`config.mk`:
```
export PLATFORM = ihp-sg13g2
export DESIGN_NAME = cus43_layer_shifter
export DESIGN_NICKNAME = d
export VERILOG_FILES = /design/src/rtl/cus43_layer_shifter.sv
export SDC_FILE = /design/constraint.sdc
export NUM_CORES = 1
export LEC_CHECK = 0
export BUFFER_PORTS_ARGS = -buffer_cell sg13g2_buf_2
export CAP_MARGIN = 20
export CORE_MARGIN = 18
export CORE_UTILIZATION = 35
export CTS_CLUSTER_SIZE = 6
export DETAILED_ROUTE_END_ITERATION = 8
export MAX_ROUTING_LAYER = Metal4
export SLEW_MARGIN = 10
export SYNTH_ARGS = -nofsm -noshare
export SYNTH_HDL_FRONTEND = slang
export SYNTH_SLANG_ARGS = --single-unit
```
`constraint.sdc`:
```
create_clock -name CLK_6M -period 1.1 [get_ports CLK_6M]
set_clock_uncertainty 0.2 [all_clocks]
set_input_delay 0.11 -clock CLK_6M [delete_from_list [all_inputs] [get_ports CLK_6M]]
set_output_delay 0.11 -clock CLK_6M [all_outputs]
set_load 0.01 [all_outputs]
```
`src/rtl/cus43_layer_shifter.sv`:
```
// cus43_layer_shifter: per-layer pixel serialiser.
// A 4-pixel slice is loaded from the tile PROM data on S3H. One 11-bit dot
// {colour, pen} is then emitted per CLK_6M, through a registered output stage.
// Optional macro CUS43_SYNC_CHECK_EN builds the sticky SYNC_ERR fault flag.
// When the macro is undefined, SYNC_ERR is tied low.
module cus43_layer_shifter #(
    parameter int         ASSIGNED_LAYER  = 0,
    parameter logic [2:0] TRANSPARENT_PEN = 3'd7
) (
    input  logic        CLK_6M,
    input  logic        nRST,
    input  logic        FLIP,
    input  logic        S3H,
    input  logic        ATTR_LATCH,
    input  logic [7:0]  ATTR,
    input  logic [7:0]  GD,
    input  logic [3:0]  GDH,
    input  logic        BLANK,
    output logic [10:0] DOT,
    output logic        TRANSP,
    output logic        SYNC_ERR
);

    typedef enum logic [1:0] {
        IDLE     = 2'd0,
        SHIFT    = 2'd1,
        UNDERRUN = 2'd2
    } state_t;

    state_t      state_q;
    logic [1:0]  slot_q;
    logic [2:0]  pens_q [4];
    logic [7:0]  pend_q;
    logic [7:0]  colour_q;
    logic [10:0] dot_q;
    logic        transp_q;

    logic [2:0]  rawPen [4];
    logic [2:0]  slicePen [4];
    logic [2:0]  outPen;

    // The layer index only names a debug scope; it has no behavioural effect.
    if (ASSIGNED_LAYER == 0) begin : g_layer0
    end else begin : g_layer1
    end

    // Gather the slice pens in emission order, so FLIP only matters at load time.
    always_comb begin
        rawPen[0]   = {GDH[3], GD[3], GD[7]};
        rawPen[1]   = {GDH[2], GD[2], GD[6]};
        rawPen[2]   = {GDH[1], GD[1], GD[5]};
        rawPen[3]   = {GDH[0], GD[0], GD[4]};
        slicePen[0] = FLIP ? rawPen[3] : rawPen[0];
        slicePen[1] = FLIP ? rawPen[2] : rawPen[1];
        slicePen[2] = FLIP ? rawPen[1] : rawPen[2];
        slicePen[3] = FLIP ? rawPen[0] : rawPen[3];
    end

    // Pen for this cycle's output: the current slot when shifting, otherwise transparent.
    // BLANK overrides the pen without disturbing the shifter.
    always_comb begin
        outPen = TRANSPARENT_PEN;
        if (state_q == SHIFT) begin
            outPen = pens_q[slot_q];
        end
        if (BLANK) begin
            outPen = TRANSPARENT_PEN;
        end
    end

    // Slice FSM, attribute registers and registered dot output.
    // Any S3H reloads the slice, whatever the state.
    always_ff @(posedge CLK_6M) begin
        if (!nRST) begin
            state_q  <= IDLE;
            slot_q   <= 2'd0;
            for (int i = 0; i < 4; i++) begin
                pens_q[i] <= 3'd0;
            end
            pend_q   <= 8'd0;
            colour_q <= 8'd0;
            dot_q    <= 11'd0;
            transp_q <= 1'b1;
        end else begin
            dot_q    <= {colour_q, outPen};
            transp_q <= (outPen == TRANSPARENT_PEN);
            if (ATTR_LATCH) begin
                pend_q <= ATTR;
            end
            if (S3H) begin
                state_q  <= SHIFT;
                slot_q   <= 2'd0;
                colour_q <= pend_q;
                for (int i = 0; i < 4; i++) begin
                    pens_q[i] <= slicePen[i];
                end
            end else if (state_q == SHIFT) begin
                if (slot_q == 2'd3) begin
                    state_q <= UNDERRUN;
                end else begin
                    slot_q <= slot_q + 2'd1;
                end
            end
        end
    end

    assign DOT    = dot_q;
    assign TRANSP = transp_q;

`ifdef CUS43_SYNC_CHECK_EN
    logic syncErr_q;
    logic syncFault;

    // A fault is S3H arriving at any slot other than the last one, or S3H missing at the last slot.
    always_comb begin
        syncFault = (state_q == SHIFT) && (S3H != (slot_q == 2'd3));
    end

    // Sticky fault flag; only reset clears it.
    always_ff @(posedge CLK_6M) begin
        if (!nRST) begin
            syncErr_q <= 1'b0;
        end else if (syncFault) begin
            syncErr_q <= 1'b1;
        end
    end

    assign SYNC_ERR = syncErr_q;
`else
    assign SYNC_ERR = 1'b0;
`endif

endmodule

```
==> flow_summary_export.csv, run 1 <==
group,metric,value,unit
run_status,status,"complete, no violations",
die,num_io_pins,39,
timing,report.final.hold_viol_count,0,
power,power.static_leakage,385,nW
placement,finalWeightedCongestion,0.593,
detailed_routing,finalWirelength,5.26,mm
finish,antenna_cells_inserted,0,
timing,timing.final.setup_violations,0,
timing,period_share,95.9,%
clock_network,post_cts_setup_buffers,0,
detailed_routing,dr_total_vias,1301,
synth,netlist_instances,163,
timing,final_max_slew_viol_count,0,
timing,worst_slew_pin_slew,0.140,ns
clock_network,clock_sink_count,46,
worst_setup_path,worstPathArrival,0.94,ns
clock_network,cts_bufs_inserted,9,
flow_run,drv_cap,0,
worst_setup_path,timing.setup.critical_path_class,"in2reg",
power,power.share.clock,19.9,%
power,finalPower,3.30,mW
timing,timing.hold.ws,0.0469,ns
finish,layout.nets,293,
finish,layout-drive-gt1-share,20.6,%
die,die_x,140,um
synth,synth.lib_cells_used.distinct,20,
placement,worst_setup_slack_after_placement,0.0968,ns
power,p_comb_share,8.5,%
placement,numPortBuffers,37,
worst_setup_path,critical_path_peak_fanout,8,
synth,avgSynthCellArea,23.3,um2
global_route,first_pass_grt_wire_length,8.57,mm
global_route,grt_start_max_net_pins,9,
global_route,track_usage,5.66,%
power,cell_internal_pwr,2.82,mW
clock_network,clk_path_buf_depth,2,
power,switchingPower,0.477,mW
timing,timing.setup.tns,0,ns
die,tapCellCount,0,
clock_network,cts-resized-gates,0,
detailed_routing,wl_metal3,2.43,mm
detailed_routing,drc,0,
die,die_h,140,um
power,sequentialPowerShare,71.6,%
synth,synth_seq_cells,46,
worst_setup_path,path_cells,"dlygate4sd3_1 > buf_2 > nand2b_1 > nor3_1",
clock_network,path_clk_slew,0.04,ns
detailed_routing,number_of_detailed_routing_iterations_run_before_antenna_repair,4,
synth,synth_area,3800,um2
finish,fillerInstances,632,
synth,ys.warnings.count,1,
die,initial_core_util,36.0,%
synth,ys_seq_area_share,59.2,%
placement,place_hpwl,4.09,mm
clock_network,cts_tree,"done",
synth,synth_top_area_share,59.2,%
power,switching_share,14.4,%
timing,fmax,948,MHz
detailed_routing,ant_nets,0,
detailed_routing,post_drt_via_cell_ratio,4.87,
synth,post_synth_main_area_contributors,"dfrbpq_1 (59%), mux2_1 (18%), and2_1 (8.8%), mux4_1 (3.0%), nor3_1 (1.4%)",
worst_setup_path,cp-start-kind,"primary input",
worst_setup_path,slowest_delay,0.37,ns
power,power.density_cell_area,689,nW/um2
timing,fin_crit,1.05,ns
die,core-area,10600,um2
detailed_routing,detail_route.wl_per_cell,19.7,um
timing,max_slew_margin,94.4,%
clock_network,cts-hold-fix-buffers,11,
synth,synth_top_area_cell,"dfrbpq_1",
detailed_routing,wl_metal2,2.76,mm
global_route,antenna_found_initial,0,
detailed_routing,routed-wl-metal4,76,um
detailed_routing,drt-initial-drc-count,68,
worst_setup_path,critPathSlowestCell,"dlygate4sd3_1",
clock_network,cts.root.buffer_cell,"buf_4",
worst_setup_path,cp_data_required_time,0.99,ns
timing,rsz0062_at_grt,"false",
clock_network,clock_latency,0.23,ns
die,die-area,19700,um2
clock_network,h_tree_lvl_count,3,
global_route,number_of_global_route_vias_before_repair,1440,
hold_path,min_path_type,"in2reg",
finish,syn_to_final_growth,25.9,%
global_route,overflow,0,
worst_setup_path,worst_setup_path_end_kind,"flip-flop",
timing,final.setup.worst_slack,0.0451,ns
timing,drv_fanout,0,
die,rows,27,
power,worst_ir_drop_vdd,0.00579,V
-- synthesized netlist by cell type, drive strengths merged --
master,count
nor2b,4
mux4,3
buf,10
tiehi,1
nand2b,2
a21oi,4
dfrbpq,46
nor3,6
nand3,4
tielo,1
nor2,1
nand3b,1
and2,37
mux2,40
inv,3
-- critical path, delay by kind of cell --
kind          cells  cell delay, ns
simple gates      2            0.32
buf+inv           2            0.51
-- metrics by stage --
stage | instance area [um2] | util (%) | instances
final | 4790 | 45.3 | 267
after global routing | 4790 | 45.3 | 267
after CTS | 4790 | 45.3 | 267
after detailed placement | 4470 | 42.2 | 245
after global placement | 4470 | 42.2 | 245
after floorplan | 4130 | - | 208
-- power groups by stage --
| stage | clock network (mW) | logic, mW | registers (mW) |
|---|---|---|---|
| CTS | 0.682 | 0.284 | 2.36 |
| global placement | 0 | 0.255 | 2.39 |
| global route | 0.743 | 0.313 | 2.37 |
| detailed placement | 0 | 0.259 | 2.39 |
| floorplan | 0 | 0.187 | 2.39 |
| finish | 0.655 | 0.282 | 2.36 |
-- cell families (layout without fill, tap and decap cells) --
kind of cell	after synthesis	in the layout	share of synthesized area, %
AOI/OAI and AO/OA	4	4	0.954
buffers and inverters	13	72	4.10
DFF	46	46	59.2
muxes	43	43	22.2
other	2	47	0.381
and+or+nand+nor	55	55	13.2
-- per-layer routing --
layer / up-vias / track usage, % / part of all wire, %
Metal5: - / - / 0
Metal3: 12 / 6.43 / 46
Metal1: 753 / - / -
Metal4: 0 / 0 / 1.4
Metal2: 536 / 10.3 / 52
-- state kept, by name (all words and copies together), names as in the netlist, named ones only --
register / flops
pend_q: 8
DOT: 11
state_q: 2
TRANSP: 1
slot_q: 2
pens_q: 12
colour_q: 8
-- path summary, 6_finish.rpt --
check | startpoint | to | slack (ns) | cells after the start
hold reg to reg | colour_q[3]$_SDFFE_PN0P_ | DOT[6]$_SDFF_PN0_ | 0.07 | 1
setup reg to reg | flip-flop | DOT[0]$_SDFF_PN0_ | 0.08 | 3
hold / removal | GD[3] | pens_q[3][1]$_SDFFCE_PN0P_ | 0.05 | 4
setup / recovery | S3H | flip-flop | 0.05 | 4
-- layout by cell type (no fill, tap or decap), types with 3 or more instances in the layout --
master / n
buf_4: 9
and2_1: 37
nand3_1: 4
nor2b_1: 4
mux4_1: 3
a21oi_1: 4
buf_8: 4
buf_1: 3
mux2_1: 38
inv_1: 5
dfrbpq_1: 46
buf_2: 40
tiehi: 46
nor3_1: 6
dlygate4sd3_1: 11
-- cell type report --
class	instances	area [um2]	share of cell area, %
Inverter	3	16.3	0.341
Sequential cell	46	2250	47.0
Tie cell	47	341	7.12
Clock buffer	9	131	2.73
Multi-Input combinational cell	102	1380	28.8
Clock inverter	2	10.9	0.227
Timing Repair Buffer	58	659	13.7
Power figures use the tool's default switching activity.
==> inputs of run 2 (changes only) <==
==> constraint.sdc (replaced) <==
create_clock -name CLK_6M -period 1.2 [get_ports CLK_6M]
set_clock_uncertainty 0.2 [all_clocks]
set_input_delay 0.12 -clock CLK_6M [delete_from_list [all_inputs] [get_ports CLK_6M]]
set_output_delay 0.12 -clock CLK_6M [all_outputs]
set_load 0.01 [all_outputs]
==> flow_summary_export.csv, run 2 (synthesized netlist as in run 1, its figures left out) <==
group,metric,value,unit
run_status,status,"complete, no violations",
global_route,first_pass_grt_wire_length,8.64,mm
timing,timing.setup.tns,0,ns
timing,fmax,870,MHz
die,rows,27,
detailed_routing,drt-initial-drc-count,38,
clock_network,path_clk_slew,0.04,ns
worst_setup_path,regToRegSetupSlack,0.08,ns
placement,finalWeightedCongestion,0.588,
clock_network,cts.root.buffer_cell,"buf_4",
worst_setup_path,worst_setup_path_end_kind,"flip-flop",
power,sequentialPowerShare,71.8,%
timing,final_max_slew_viol_count,0,
detailed_routing,dr_total_vias,1277,
die,num_io_pins,39,
power,switchingPower,0.432,mW
worst_setup_path,path_common_cell,"dlygate4sd3_1",
die,die_x,140,um
power,worst_ir_drop_vdd,0.00375,V
finish,fillerInstances,622,
detailed_routing,drc,0,
worst_setup_path,worstPathArrival,1.06,ns
detailed_routing,post_drt_via_cell_ratio,4.76,
clock_network,post_cts_setup_buffers,0,
worst_setup_path,cp.buffers_inverters,3,
worst_setup_path,path_cells,"dlygate4sd3_1 > buf_2 > nor2b_1 > dlygate4sd3_1",
timing,timing.final.setup_violations,0,
power,cell_internal_pwr,2.59,mW
worst_setup_path,rr_startpoint,"slot_q[0]$_SDFFE_PP0P_",
worst_setup_path,critical_path_peak_fanout,4,
clock_network,clock_latency,0.22,ns
timing,report.final.hold_viol_count,0,
finish,syn_to_final_growth,25.5,%
finish,layout-drive-gt1-share,19.4,%
power,power.share.clock,19.7,%
finish,largest_register_ff_count,12,
timing,worst_slew_pin_slew,0.147,ns
die,tapCellCount,0,
detailed_routing,finalWirelength,5.25,mm
die,die_h,140,um
global_route,number_of_global_route_vias_before_repair,1450,
worst_setup_path,regToRegEndpoint,"state_q[0]$_SDFFE_PN0P_",
hold_path,min_path_type,"in2reg",
power,switching_share,14.3,%
placement,place_hpwl,4.12,mm
power,power.static_leakage,388,nW
worst_setup_path,critPathSlowestCell,"dlygate4sd3_1",
finish,postLayoutCellArea,4780,um2
timing,drv_fanout,0,
clock_network,cts-resized-gates,0,
timing,max_slew_margin,94.2,%
worst_setup_path,timing.setup.critical_path_class,"in2reg",
worst_setup_path,timing.critical_path.max_delay_family,"buffers and inverters",
placement,post_place_instance_area,4450,um2
timing,period_share,95.8,%
clock_network,cts_bufs_inserted,9,
clock_network,cts-hold-fix-buffers,11,
global_route,grt_start_max_net_pins,9,
worst_setup_path,cp_data_required_time,1.11,ns
finish,top_register,"pens_q",
finish,most-common-layout-cells,"dfrbpq_1 (46), tiehi (46), mux2_1 (38), and2_1 (37), buf_2 (37)",
clock_network,clk_path_buf_depth,2,
clock_network,h_tree_lvl_count,3,
placement,numPortBuffers,37,
flow_run,drv_cap,0,
detailed_routing,ant_nets,0,
die,core-area,10600,um2
timing,fin_crit,1.15,ns
worst_setup_path,slowest_delay,0.37,ns
clock_network,cts_tree,"done",
global_route,antenna_found_initial,0,
clock_network,clock_sink_count,46,
worst_setup_path,r2r_cells,4,
worst_setup_path,cp-start-kind,"primary input",
global_route,overflow,0,
detailed_routing,number_of_detailed_routing_iterations_run_before_antenna_repair,4,
hold_path,whs_path_cells,3,
global_route,track_usage,5.58,%
power,power.density_cell_area,632,nW/um2
die,initial_core_util,36.0,%
hold_path,hp-start,"S3H",
finish,antenna_cells_inserted,0,
power,p_comb_share,8.4,%
timing,rsz0062_at_grt,"false",
finish,layout.nets,294,
die,die-area,19700,um2
detailed_routing,detail_route.wl_per_cell,19.6,um
[run 2: cell types whose count changed in the layout (fill, tap and decap cells not counted), sizes merged]
cell / before / now
buf: 56 / 57
[run 2: final cells by class]
type	instances	area (um2)	area share, %
clock buffers	9	131	2.74
tie cells	47	341	7.14
multi-input cells	102	1380	28.9
flip-flops and latches	46	2250	47.2
inverters	3	16.3	0.342
repair buffers	59	642	13.4
clock inverters	2	10.9	0.228
[run 2: layer usage]
layer / wire [um] / GRT usage (%) / up-vias
Metal1: - / - / 755
Metal2: 2840 / 9.98 / 516
Metal3: 2380 / 6.47 / 6
Metal4: 22 / 0 / 0
Metal5: 0 / - / -
[run 2: per-stage QoR]
stage | power, mW | instances | hold slack [ns] | util (%) | setup slack (ns)
4_1_cts | 3.05 | 268 | 0.0315 | 45.1 | 0.0790
3_5_place_dp | 2.43 | 246 | 0.0627 | 42.1 | 0.190
3_3_place_gp | 2.42 | 246 | 0.0590 | 42.1 | 0.214
5_1_grt | 3.13 | 268 | 0.0378 | 45.1 | 0.0370
6_report | 3.02 | 268 | 0.0397 | 45.1 | 0.0509
2_1_floorplan | 2.36 | 208 | 0.0369 | - | 0.246
[run 2: power groups by stage]
stage	Sequential, mW	Combinational (mW)	Clock [mW]
finish	2.17	0.255	0.596
global route	2.17	0.283	0.681
CTS	2.17	0.255	0.626
detailed placement	2.19	0.232	0
global placement	2.19	0.231	0
floorplan	2.19	0.171	0
[run 2: worst reg2reg max path, stage delays in order, from the launching register on]
cell	delay (ns)
dfrbpq_1	0.21
nand3b_1	0.09
a21oi_1	0.08
nor2b_1	0.05
dlygate4sd3_1	0.37
[run 2: worst max path at each step]
stage                                       from                       end  slack (ns)  cells after the start
final                                       nRST   state_q[0]$_SDFFE_PN0P_        0.05                      4
after global routing      slot_q[1]$_SDFFE_PP0P_   state_q[0]$_SDFFE_PN0P_        0.04                      4
after CTS                                   nRST   state_q[0]$_SDFFE_PN0P_        0.08                      4
after detailed placement               flip-flop         DOT[2]$_SDFF_PN0_        0.19                      3
after global placement                       S3H  colour_q[7]$_SDFFE_PN0P_        0.21                      4
after floorplan                        flip-flop         DOT[2]$_SDFF_PN0_        0.25                      3
==> inputs of run 3 (changes only) <==
--- a/config.mk
+++ b/config.mk
@@ -5,13 +5,14 @@
 export SDC_FILE = /design/constraint.sdc
 export NUM_CORES = 1
 export LEC_CHECK = 0
-export BUFFER_PORTS_ARGS = -buffer_cell sg13g2_buf_2
+export BUFFER_PORTS_ARGS = -buffer_cell sg13g2_buf_1
 export CAP_MARGIN = 20
 export CORE_MARGIN = 18
-export CORE_UTILIZATION = 35
+export CORE_UTILIZATION = 45
 export CTS_CLUSTER_SIZE = 6
 export DETAILED_ROUTE_END_ITERATION = 8
 export MAX_ROUTING_LAYER = Metal4
+export PLACE_DENSITY = 0.68
 export SLEW_MARGIN = 10
 export SYNTH_ARGS = -nofsm -noshare
 export SYNTH_HDL_FRONTEND = slang
==> flow_summary_export.csv, run 3 (synthesized netlist as in run 1, its figures left out) <==
group,metric,value,unit
run_status,status,"complete, no violations",
timing,max_slew_margin,90.4,%
worst_setup_path,regToRegEndpoint,"DOT[2]$_SDFF_PN0_",
worst_setup_path,cp-start-kind,"primary input",
detailed_routing,detail_route.wl_per_cell,18.9,um
detailed_routing,number_of_detailed_routing_iterations_run_before_antenna_repair,4,
die,rows,24,
finish,layout.nets,293,
detailed_routing,ant_nets,0,
timing,timing.final.setup_violations,0,
global_route,grt_start_max_net_pins,9,
die,die-area,16400,um2
worst_setup_path,critical_path_peak_fanout,8,
worst_setup_path,r2r_cells,3,
worst_setup_path,worst_setup_path_end_kind,"flip-flop",
power,power.static_leakage,247,nW
global_route,track_usage,6.58,%
clock_network,h_tree_lvl_count,3,
flow_run,drv_cap,0,
timing,drv_fanout,0,
power,cell_internal_pwr,2.57,mW
finish,final_core_util,56.3,%
worst_setup_path,endpoint_of_the_most_critical_setup_path,"pend_q[7]$_SDFFE_PN0P_",
finish,layout-drive-gt1-share,6.37,%
worst_setup_path,worstPathArrival,0.98,ns
finish,most-common-layout-cells,"dfrbpq_1 (46), tiehi (46), buf_1 (42), mux2_1 (38), and2_1 (37)",
timing,fin_crit,1.08,ns
worst_setup_path,regToRegSetupSlack,0.13,ns
timing,timing.setup.tns,0,ns
global_route,number_of_global_route_vias_before_repair,1385,
worst_setup_path,cp_data_required_time,1.11,ns
power,p_comb_share,8.0,%
hold_path,min_path_type,"in2reg",
clock_network,cts.root.buffer_cell,"buf_4",
global_route,first_pass_grt_wire_length,8.28,mm
timing,period_share,89.7,%
power,switching_share,14.1,%
global_route,overflow,0,
finish,antenna_cells_inserted,0,
finish,top_register,"pens_q",
die,die_h,128,um
placement,numPortBuffers,37,
die,tapCellCount,0,
hold_path,hp-start,"GDH[2]",
die,num_io_pins,39,
clock_network,path_clk_slew,0.04,ns
detailed_routing,post_drt_via_cell_ratio,4.68,
power,power.share.clock,19.6,%
clock_network,clock_latency,0.22,ns
detailed_routing,drt-initial-drc-count,68,
power,sequentialPowerShare,72.4,%
detailed_routing,drc,0,
finish,largest_register_ff_count,12,
timing,report.final.hold_viol_count,0,
timing,final_max_slew_viol_count,0,
power,worst_ir_drop_vdd,0.00357,V
worst_setup_path,critPathLaunch,"nRST",
global_route,antenna_found_initial,0,
timing,rsz0062_at_grt,"false",
die,die_x,128,um
clock_network,clock_sink_count,46,
placement,place_hpwl,3.98,mm
clock_network,cts_bufs_inserted,9,
detailed_routing,dr_total_vias,1249,
finish,syn_to_final_growth,23.1,%
power,power.density_cell_area,639,nW/um2
worst_setup_path,timing.setup.critical_path_class,"in2reg",
clock_network,clk_path_buf_depth,2,
clock_network,cts_tree,"done",
finish,fillerInstances,464,
timing,fmax,929,MHz
detailed_routing,finalWirelength,5.06,mm
power,switchingPower,0.421,mW
clock_network,cts-resized-gates,0,
placement,finalWeightedCongestion,0.588,
timing,worst_slew_pin_slew,0.241,ns
die,initial_core_util,45.7,%
die,core-area,8320,um2
==> run 3: how the worst min path moves through the flow <==
| stage | depth (start not counted) | endpoint | slack (ns) |
|---|---|---|---|
| floorplan | 2 | TRANSP$_SDFF_PN1_ | 0.04 |
| global placement | 1 | DOT[4]$_SDFF_PN0_ | 0.06 |
| detailed placement | 1 | DOT[4]$_SDFF_PN0_ | 0.06 |
| CTS | 4 | pens_q[2][2]$_SDFFCE_PN0P_ | 0.06 |
| global route | 4 | pens_q[0][0]$_SDFFCE_PN0P_ | 0.06 |
| finish | 4 | pens_q[2][2]$_SDFFCE_PN0P_ | 0.07 |
==> run 3: power groups by stage <==
stage	Combinational (mW)	Sequential (mW)	Clock, mW
floorplan	0.171	2.19	0
global placement	0.217	2.19	0
detailed placement	0.220	2.19	0
CTS	0.240	2.17	0.615
global route	0.266	2.17	0.677
finish	0.240	2.17	0.588
==> run 3: routing by layer <==
layer,vias to the layer above,GRT usage [%],routed length (um)
Metal4,0,0,60
Metal3,7,7.22,2190
Metal2,489,12.3,2810
Metal5,-,-,0
Metal1,753,-,-
==> run 3: repair_timing <==
item | CTS | global route
hold endpoints to repair | 15 | 0
hold buffers | 10 | 0
setup buffers | 0 | 0
==> run 3: worst max-delay path: stages <==
cell and delay [ns]:
dlygate4sd3_1 0.34, buf_1 0.16, buf_8 0.13, buf_1 0.12, and2_1 0.11
==> run 3: metrics by stage <==
| step | worst slack [ns] | instances | hold WS [ns] | power, mW | cell area, um2 |
|---|---|---|---|---|---|
| 6_report | 0.123 | 267 | 0.0669 | 2.99 | 4680 |
| 2_1_floorplan | 0.246 | 208 | 0.0369 | 2.36 | 4130 |
| 4_1_cts | 0.105 | 267 | 0.0558 | 3.02 | 4680 |
| 3_5_place_dp | 0.0976 | 246 | 0.0616 | 2.41 | 4380 |
| 5_1_grt | 0.0686 | 267 | 0.0606 | 3.11 | 4680 |
| 3_3_place_gp | 0.111 | 246 | 0.0588 | 2.41 | 4380 |
==> run 3: cell type report <==
| cell class | instances | area (um2) | area share (%) |
|---|---|---|---|
| flip-flops and latches | 46 | 2250 | 48.1 |
| multi-input cells | 102 | 1380 | 29.5 |
| clock buffers | 9 | 131 | 2.79 |
| tie cells | 47 | 341 | 7.28 |
| repair buffers | 58 | 552 | 11.8 |
| inverters | 3 | 16.3 | 0.349 |
| clock inverters | 2 | 10.9 | 0.232 |
